File: src/rtl/pipe_stage_latch_if.sv
// rtl/pipe_stage_latch_if.sv - payload/control bundle between a pipeline stage and its latch
interface pipe_stage_latch_if #(
  parameter int NB_DATA = 71,
  parameter int NB_CNT  = 16
);
  localparam int NB_DBG = NB_DATA + NB_CNT + 4;

  logic [NB_DATA-1:0] i_data;
  logic               i_valid;
  logic               i_stall;
  logic               i_flush;
  logic               i_EOF_flag;
  logic [1:0]         i_pipeline_mode;
  logic               i_execute_instruct;

  logic [NB_DATA-1:0] o_data;
  logic               o_valid;
  logic               o_EOF_flag;
  logic               o_halted;
  logic               o_advance;
  logic [NB_CNT-1:0]  o_count;
  logic [NB_DBG-1:0]  o_debug_data;

  modport master (
    output i_data, i_valid, i_stall, i_flush, i_EOF_flag, i_pipeline_mode, i_execute_instruct,
    input  o_data, o_valid, o_EOF_flag, o_halted, o_advance, o_count, o_debug_data
  );

  modport slave (
    input  i_data, i_valid, i_stall, i_flush, i_EOF_flag, i_pipeline_mode, i_execute_instruct,
    output o_data, o_valid, o_EOF_flag, o_halted, o_advance, o_count, o_debug_data
  );
endinterface

File: src/rtl/pipe_stage_latch.sv
// rtl/pipe_stage_latch.sv - inter-stage pipeline register with stall/flush/step/halt and retire counter
// Optional debug snapshot built when PIPE_STAGE_LATCH_DEBUG_EN is defined.
module pipe_stage_latch #(
  parameter int NB_DATA = 71,
  parameter int NB_CNT  = 16
) (
  input  logic                 i_clk,
  input  logic                 i_reset,
  pipe_stage_latch_if.slave    bus
);
  localparam int NB_DBG = NB_DATA + NB_CNT + 4;

  localparam logic [1:0] MODE_CONT = 2'b01;
  localparam logic [1:0] MODE_STEP = 2'b11;

  typedef enum logic [1:0] {
    RUN       = 2'b00,
    STEP_WAIT = 2'b01,
    HALT      = 2'b10
  } state_e;

  state_e             state_q, state_d;
  logic               exec_prev_q;
  logic [NB_DATA-1:0] data_q, data_d;
  logic               valid_q, valid_d;
  logic               eof_q, eof_d;
  logic [NB_CNT-1:0]  count_q, count_d;
  logic               advance_q, advance_d;

  logic step_pulse;
  logic update_en;
  logic capture;

  assign step_pulse = bus.i_execute_instruct & ~exec_prev_q;
  assign update_en  = (state_q != HALT) &&
                      ((bus.i_pipeline_mode == MODE_CONT) ||
                       ((bus.i_pipeline_mode == MODE_STEP) && step_pulse));
  assign capture    = update_en && !bus.i_flush && !bus.i_stall;

  always_comb begin
    state_d   = state_q;
    data_d    = data_q;
    valid_d   = valid_q;
    eof_d     = eof_q;
    count_d   = count_q;
    advance_d = 1'b0;

    if (state_q != HALT) begin
      if (bus.i_pipeline_mode == MODE_CONT) begin
        state_d = RUN;
      end else if (bus.i_pipeline_mode == MODE_STEP) begin
        state_d = STEP_WAIT;
      end
    end

    // Flush wins over stall; a step swallowed by stall is simply lost.
    if (update_en && bus.i_flush) begin
      data_d    = '0;
      valid_d   = 1'b0;
      eof_d     = 1'b0;
      advance_d = 1'b1;
    end else if (capture) begin
      data_d    = bus.i_data;
      valid_d   = bus.i_valid;
      eof_d     = bus.i_EOF_flag;
      advance_d = 1'b1;
      if (bus.i_valid) begin
        if (count_q != {NB_CNT{1'b1}}) begin
          count_d = count_q + NB_CNT'(1);
        end
        if (bus.i_EOF_flag) begin
          state_d = HALT;
        end
      end
    end
  end

  always_ff @(posedge i_clk or posedge i_reset) begin
    if (i_reset) begin
      state_q     <= RUN;
      exec_prev_q <= 1'b0;
      data_q      <= '0;
      valid_q     <= 1'b0;
      eof_q       <= 1'b0;
      count_q     <= '0;
      advance_q   <= 1'b0;
    end else begin
      state_q     <= state_d;
      exec_prev_q <= bus.i_execute_instruct;
      data_q      <= data_d;
      valid_q     <= valid_d;
      eof_q       <= eof_d;
      count_q     <= count_d;
      advance_q   <= advance_d;
    end
  end

  assign bus.o_data     = data_q;
  assign bus.o_valid    = valid_q;
  assign bus.o_EOF_flag = eof_q;
  assign bus.o_halted   = (state_q == HALT);
  assign bus.o_advance  = advance_q;
  assign bus.o_count    = count_q;

`ifdef PIPE_STAGE_LATCH_DEBUG_EN
  assign bus.o_debug_data = {count_q, state_q, eof_q, valid_q, data_q};
`else
  assign bus.o_debug_data = {NB_DBG{1'b0}};
`endif
endmodule

File: src/flat_wrapper.sv
// flat-port wrapper written by rule: the top's interface ports become plain ports
module pipe_stage_latch_flat 
#(
  parameter int NB_DATA = 71,
  parameter int NB_CNT  = 16
)
  (i_clk, i_reset, bus_i_data, bus_i_valid, bus_i_stall, bus_i_flush, bus_i_EOF_flag, bus_i_pipeline_mode, bus_i_execute_instruct, bus_o_data, bus_o_valid, bus_o_EOF_flag, bus_o_halted, bus_o_advance, bus_o_count, bus_o_debug_data);
  pipe_stage_latch_if #(.NB_DATA(NB_DATA), .NB_CNT(NB_CNT)) bus_i ();
  input  logic i_clk;
  input  logic i_reset;
  input wire logic [$bits(bus_i.i_data)-1:0] bus_i_data;
  input wire logic [$bits(bus_i.i_valid)-1:0] bus_i_valid;
  input wire logic [$bits(bus_i.i_stall)-1:0] bus_i_stall;
  input wire logic [$bits(bus_i.i_flush)-1:0] bus_i_flush;
  input wire logic [$bits(bus_i.i_EOF_flag)-1:0] bus_i_EOF_flag;
  input wire logic [$bits(bus_i.i_pipeline_mode)-1:0] bus_i_pipeline_mode;
  input wire logic [$bits(bus_i.i_execute_instruct)-1:0] bus_i_execute_instruct;
  output wire logic [$bits(bus_i.o_data)-1:0] bus_o_data;
  output wire logic [$bits(bus_i.o_valid)-1:0] bus_o_valid;
  output wire logic [$bits(bus_i.o_EOF_flag)-1:0] bus_o_EOF_flag;
  output wire logic [$bits(bus_i.o_halted)-1:0] bus_o_halted;
  output wire logic [$bits(bus_i.o_advance)-1:0] bus_o_advance;
  output wire logic [$bits(bus_i.o_count)-1:0] bus_o_count;
  output wire logic [$bits(bus_i.o_debug_data)-1:0] bus_o_debug_data;
  assign bus_i.i_data = bus_i_data;
  assign bus_i.i_valid = bus_i_valid;
  assign bus_i.i_stall = bus_i_stall;
  assign bus_i.i_flush = bus_i_flush;
  assign bus_i.i_EOF_flag = bus_i_EOF_flag;
  assign bus_i.i_pipeline_mode = bus_i_pipeline_mode;
  assign bus_i.i_execute_instruct = bus_i_execute_instruct;
  assign bus_o_data = bus_i.o_data;
  assign bus_o_valid = bus_i.o_valid;
  assign bus_o_EOF_flag = bus_i.o_EOF_flag;
  assign bus_o_halted = bus_i.o_halted;
  assign bus_o_advance = bus_i.o_advance;
  assign bus_o_count = bus_i.o_count;
  assign bus_o_debug_data = bus_i.o_debug_data;
  pipe_stage_latch #(.NB_DATA(NB_DATA), .NB_CNT(NB_CNT)) u_core (.i_clk(i_clk), .i_reset(i_reset), .bus(bus_i));
endmodule
File: config.mk
export PLATFORM = asap7
export DESIGN_NAME = pipe_stage_latch_flat
export DESIGN_NICKNAME = d
export VERILOG_FILES = /design/src/rtl/pipe_stage_latch_if.sv /design/src/rtl/pipe_stage_latch.sv /design/src/flat_wrapper.sv
export SDC_FILE = /design/constraint.sdc
export NUM_CORES = 1
export LEC_CHECK = 0
export BUFFER_PORTS_ARGS = -buffer_cell BUFx4_ASAP7_75t_R
export CAP_MARGIN = 20
export CORE_UTILIZATION = 51
export CORNER = TC
export DETAILED_ROUTE_END_ITERATION = 6
export GPL_ROUTABILITY_DRIVEN = 0
export GPL_TIMING_DRIVEN = 0
export PLACE_DENSITY = 0.92
export SLEW_MARGIN = 40
export SYNTH_ARGS = -nofsm -noshare
export SYNTH_HDL_FRONTEND = slang
export SYNTH_SLANG_ARGS = --single-unit
export TNS_END_PERCENT = 30
File: constraint.sdc
# times in ps, capacitances in fF
create_clock -name i_clk -period 984 [get_ports i_clk]
set_input_delay 246 -clock i_clk [delete_from_list [all_inputs] [get_ports i_clk]]
set_output_delay 246 -clock i_clk [all_outputs]
set_load 3 [all_outputs]
==> reports/metrics.cfg, run 1 <==
[clock_network]
cts_buffers=9
root_buffer=BUFx4
clockBufferDepth=2
cts.sinks=93
hold_buffers=0
path_clk_slew_ps=28
postCtsSetupBuffers=0
cts_resized=0
clk_latency_ps=65
cts_tree=done
htree_levels=3

[finish]
final_area_sq_um=95.1
drive_gt1_share_pct=40.4
final_core_util_pct=76.5
layout.nets=889
diodes=0
area_growth_pct=46.5

[logic_synthesis]
synthesis.area_sq_um=64.9
synth_cell_types=29
synth_area_per_cell_sq_um=0.146
syn_inst=444
synth_warnings=1
ys_seq_elements=93
ys_seq_area_share_pct=54.3

[detailed_routing]
vias=5063
ant_nets=0
routed_wl_um=1550
drt_iter0_markers=116
routed_via_density=5.65
drc=0
drt-wirelength-per-cell_um=1.73
drt-pass1-iter-count=3

[grt]
m2_usage_pct=21.3
track_usage_pct=10.6
grt_pass1_vias=4935
m3_usage_pct=21.9
grt_pass1_wl_um=2420
overflow=0
grt_max_degree=40
busiest_layer=M3
grt_use_m4_pct=3.76

[worst_hold_path]
worstHoldEndpoint=u_core.bus.o_valid
min-delay-start=u_core.bus.o_valid
min_path_cells=1
hold_class=register to register

[critical_path]
rr_worst_depth=6
path_max_fanout=3
end_kind=primary output
critPathTopFamily=flip-flops
start_kind=register
required_ps=738
r2r-start=u_core.bus.o_count[0]
cp_slowest_cell=DFFASRHQNx1
critPathBufInv=2
cp_cell_sequence=INVx1, AND2x2, BUFx4
arrival_ps=202
slowest_delay_ps=70
r2r_setup_slack_ps=656
path_class=register to primary output
r2r-end=u_core.bus.o_count[3]

[power_and_ir_drop]
power_mw=0.181
power.density_nw_per_um2=1900
peakVddDrop_mv=1.25
p_leak_nw=81.8

[floorplan]
die_area_sq_um=176
start_util_pct=52.2
core-area_sq_um=124
fp.dieH_um=13.3
fp-row-count=41
io_pins=262
dieWidth_um=13.3

[sta]
slew_viol_final=0
tightest_slew_ps=67.0
skew_ps=5.51
rsz0062_at_grt=false
fmax_ghz=2.23
finalCritPeriodShare_pct=45.5
hold_violations=0
final-setup-viol-count=0
fin_crit_ps=448
fin_setup_tns_ps=0
relSlewSlack_pct=79.1

[placed_design]
placed_area_sq_um=93.3
dp_hpwl_um=1290
io_buffers=170

[run]
cap_violations=0

[run_status]
status=finished clean

## how the worst max path moves through the flow
stage / cells after the start / slack, ps / from / end
floorplan: 1 / 492 / i_reset / u_core.bus.o_EOF_flag
global placement: 2 / 411 / i_reset / u_core.bus.o_data[11]
detailed placement: 8 / 475 / bus_i_pipeline_mode[0] / u_core.bus.o_count[11]
CTS: 3 / 536 / u_core.state_q[1] / bus_o_halted
global route: 2 / 528 / u_core.bus.o_count[0] / bus_o_count[0]
finish: 3 / 536 / u_core.state_q[1] / bus_o_halted
## layout by cell type (no fill, tap or decap)
master	count
AND2x2	3
AND4x1	1
AO21x1	2
AO221x1	1
AO22x1	57
AOI22x1	1
BUFx10	1
BUFx16f	2
BUFx2	109
BUFx3	1
BUFx4	179
BUFx6f	2
BUFx8	2
DFFASRHQNx1	93
INVx1	97
INVx4	3
NAND2x1	17
NOR2x1	3
NOR2x2	1
OA211x2	15
OA21x2	1
OA222x2	1
OAI21x1	3
OR2x2	2
OR3x1	3
OR3x2	1
OR4x1	7
OR4x2	2
OR5x1	7
OR5x2	1
TIEHIx1	93
TIELOx1	91
XNOR2x1	9
XNOR2x2	3
## cell usage after synthesis (all sizes together)
cell type | number | area share, %
AND2 | 3 | 0.40
AND4 | 1 | 0.16
AO21 | 2 | 0.27
AO22 | 57 | 12
AO221 | 1 | 0.22
AOI22 | 1 | 0.22
BUF | 110 | 13
DFFASRHQN | 93 | 54
INV | 98 | 6.6
NAND2 | 17 | 2.3
NOR2 | 4 | 0.63
OA21 | 1 | 0.16
OA211 | 15 | 2.7
OA222 | 1 | 0.27
OAI21 | 3 | 0.54
OR2 | 2 | 0.27
OR3 | 4 | 0.56
OR4 | 9 | 1.5
OR5 | 8 | 1.5
TIEHI | 1 | 0.067
TIELO | 1 | 0.067
XNOR2 | 12 | 3.2
## logic make-up after synthesis
group	count (synthesis)	share of synthesized area, %
AO/OA/AOI/OAI	81	15.9
AND/OR/NAND/NOR	48	7.24
buffers and inverters	208	19.2
other	2	0.135
flip-flops	93	54.3
XOR/XNOR	12	3.17
## registers in the layout, summed over array words and instances, names as in the netlist
| name | flops |
|---|---|
| u_core.state_q | 2 |
| u_core.exec_prev_q | 1 |
| u_core.bus.o_data | 71 |
| u_core.bus.o_valid | 1 |
| u_core.bus.o_advance | 1 |
| u_core.bus.o_count | 16 |
| u_core.bus.o_EOF_flag | 1 |
## per-layer routing
layer  wire length [um]  vias up
M6                    0        0
M1                    -     1863
M7                    0        -
M5                  131        0
M3                  755      456
M4                  170      168
M2                  488     2576
## layout make-up
class,instances,area (sq um)
tap,82,2.39
fill,563,29.3
tie,184,8.05
clock inverter,2,0.175
buffer,110,8.18
sequential,93,35.3
inverter,98,4.33
timing repair buffer,172,18.0
clock buffer,14,1.62
multi-input combinational,141,17.1
## stage by stage
stage / hold WS [ps] / std cells / setup slack [ps]
2_1_floorplan: 54.8 / 626 / 492
4_1_cts: 56.8 / 896 / 536
3_3_place_gp: 56.8 / 878 / 411
3_5_place_dp: 57.9 / 880 / 475
5_1_grt: 58.8 / 896 / 528
6_report: 56.6 / 896 / 536
## where the power goes
| part | leakage [nW] | internal (mW) | switching, mW | total, mW |
|---|---|---|---|---|
| clock | 2.20 | 0.0305 | 0.0358 | 0.0662 |
| sequential | 14.5 | 0.0730 | 0.00152 | 0.0745 |
| combinational | 65.1 | 0.0194 | 0.0205 | 0.0400 |
Power figures use the tool's default switching activity.
==> run 2, diff against run 1 <==
--- a/config.mk
+++ b/config.mk
@@ -7,12 +7,12 @@
 export LEC_CHECK = 0
 export BUFFER_PORTS_ARGS = -buffer_cell BUFx4_ASAP7_75t_R
 export CAP_MARGIN = 20
-export CORE_UTILIZATION = 51
+export CORE_UTILIZATION = 43
 export CORNER = TC
 export DETAILED_ROUTE_END_ITERATION = 6
 export GPL_ROUTABILITY_DRIVEN = 0
 export GPL_TIMING_DRIVEN = 0
-export PLACE_DENSITY = 0.92
+export PLACE_DENSITY = 0.84
 export SLEW_MARGIN = 40
 export SYNTH_ARGS = -nofsm -noshare
 export SYNTH_HDL_FRONTEND = slang
==> constraint.sdc (replaced) <==
# times in ps, capacitances in fF
create_clock -name i_clk -period 403 [get_ports i_clk]
set_input_delay 100.75 -clock i_clk [delete_from_list [all_inputs] [get_ports i_clk]]
set_output_delay 100.75 -clock i_clk [all_outputs]
set_load 3 [all_outputs]
==> run 2 against run 1 <==
Clock power grew 140%. Clock-buffer cell count grew 1. Critical endpoint is now u_core.bus.o_count[3]. Sequential cell count is the same. Largest power group unchanged. Largest cell class unchanged. Combinational power is 140% higher. Non-clock buffer count unchanged. Sequential share of layout area shrank 0.062 points. Global-route usage fell by 1.7 points. Register-to-register slack worse by 580 ps. Critical path depth increased by 3. Clock skew shrank 1.1 ps. Worst hold slack worse by 15 ps. Sequential power rose by 140%.
==> reports/metrics.cfg, run 2 (synthesis results as in run 1) <==
[critical_path]
path_max_fanout=10
end_kind=register
critPathTopFamily=simple AND/OR/NAND/NOR gates
cp_cell_sequence=OR5x1, OR4x2, NOR2x2, BUFx6f, OR5x2, XNOR2x1
r2r-end=u_core.bus.o_count[3]
slowest_delay_ps=85
r2r_setup_slack_ps=73
rr_worst_depth=6
required_ps=449
start_kind=register
cp_slowest_cell=DFFASRHQNx1
r2r-start=u_core.bus.o_count[0]
path_class=register to register
arrival_ps=376
critPathBufInv=1

[grt]
track_usage_pct=8.98
grt_pass1_vias=4572
overflow=0
grt_pass1_wl_um=2330
grt_max_degree=39

[clock_network]
cts_buffers=9
hold_buffers=0
cts_resized=0
cts_tree=done
root_buffer=BUFx4
postCtsSetupBuffers=0
clk_latency_ps=65
htree_levels=3
cts.sinks=93
path_clk_slew_ps=26
clockBufferDepth=2

[worst_hold_path]
min-delay-start=bus_i_execute_instruct
worstHoldEndpoint=u_core.exec_prev_q
min_path_cells=1
hold_class=input port to register

[detailed_routing]
vias=4989
ant_nets=0
drt-wirelength-per-cell_um=1.64
drc=0
drt_iter0_markers=139
routed_wl_um=1490
routed_via_density=5.52
drt-pass1-iter-count=4

[sta]
rsz0062_at_grt=false
fin_crit_ps=330
hold_violations=0
finalCritPeriodShare_pct=82.0
final-setup-viol-count=0
tightest_slew_ps=62.9
fin_setup_tns_ps=0
skew_ps=4.37
relSlewSlack_pct=80.4
slew_viol_final=0
fmax_ghz=3.03
holdWs_ps=41.6

[placed_design]
placed_area_sq_um=93.5
io_buffers=170
dp_hpwl_um=1210

[finish]
regArea_sq_um=35.3
layout.nets=889
layout_common_cells=BUFx4 (179), BUFx2 (110), INVx1 (97), DFFASRHQNx1 (93), TIEHIx1 (93)
area_growth_pct=46.8
drive_gt1_share_pct=40.3
final_area_sq_um=95.2
diodes=0
multi_input_area_sq_um=17.1
largest_register_ffs=71
fillers=741
mostFrequentLayoutCell=BUFx4

[floorplan]
fp-row-count=45
dieWidth_um=14.3
io_pins=262
fp.dieH_um=14.3
start_util_pct=43.8
die_area_sq_um=204
core-area_sq_um=148

[power_and_ir_drop]
peakVddDrop_mv=1.68
power.density_nw_per_um2=4600
power_mw=0.438
p_leak_nw=81.7

[run_status]
status=finished clean

[run]
cap_violations=0

==> run 2: worst max path at each step <==
stage	cells after the start	startpoint	endpoint	slack, ps
after floorplan	1	i_reset	u_core.bus.o_EOF_flag	57
after global placement	2	i_reset	u_core.bus.o_data[70]	-34
after detailed placement	8	bus_i_pipeline_mode[0]	u_core.bus.o_count[11]	41
after CTS	6	u_core.bus.o_count[0]	u_core.bus.o_count[3]	76
after global routing	6	u_core.bus.o_count[0]	u_core.bus.o_count[3]	66
final	6	u_core.bus.o_count[0]	u_core.bus.o_count[3]	73
==> run 2: area by class of cell <==
| class | count | area share [%] |
|---|---|---|
| inverter | 98 | 4.55 |
| sequential | 93 | 37.0 |
| tie | 184 | 8.45 |
| clock buffer | 15 | 1.81 |
| buffer | 110 | 8.59 |
| tap | 90 | 2.76 |
| multi-input combinational | 141 | 17.9 |
| timing repair buffer | 172 | 18.9 |
==> run 2: power by group <==
| part | internal, mW | switching, mW |
|---|---|---|
| Sequential | 0.178 | 0.00351 |
| Clock | 0.0765 | 0.0829 |
| Combinational | 0.0474 | 0.0493 |
| Total | 0.302 | 0.136 |
==> run 2: per-stage QoR <==
step           instances  util (%)  worst slack [ps]
2_1_floorplan        626         -              56.7
3_3_place_gp         886      62.6             -34.4
6_report             903      64.2              72.6
5_1_grt              903      64.2              66.1
3_5_place_dp         888      63.1              41.0
4_1_cts              903      64.2              75.6
==> run 2: worst register-to-register path, stage delays in order (launching register included) <==
cell and delay (ps):
DFFASRHQNx1 85, OR5x1 71, OR4x2 64, NOR2x2 18, BUFx6f 22, OR5x2 29, XNOR2x1 22
==> run 2: per-layer routing <==
layer / wire, um / track usage [%] / up-vias
M5: 127 / 5.28 / 0
M3: 642 / 15.3 / 434
M4: 181 / 4.05 / 167
M1: - / - / 1863
M7: 0 / 0 / -
M6: 0 / 0 / 0
M2: 533 / 20.2 / 2525
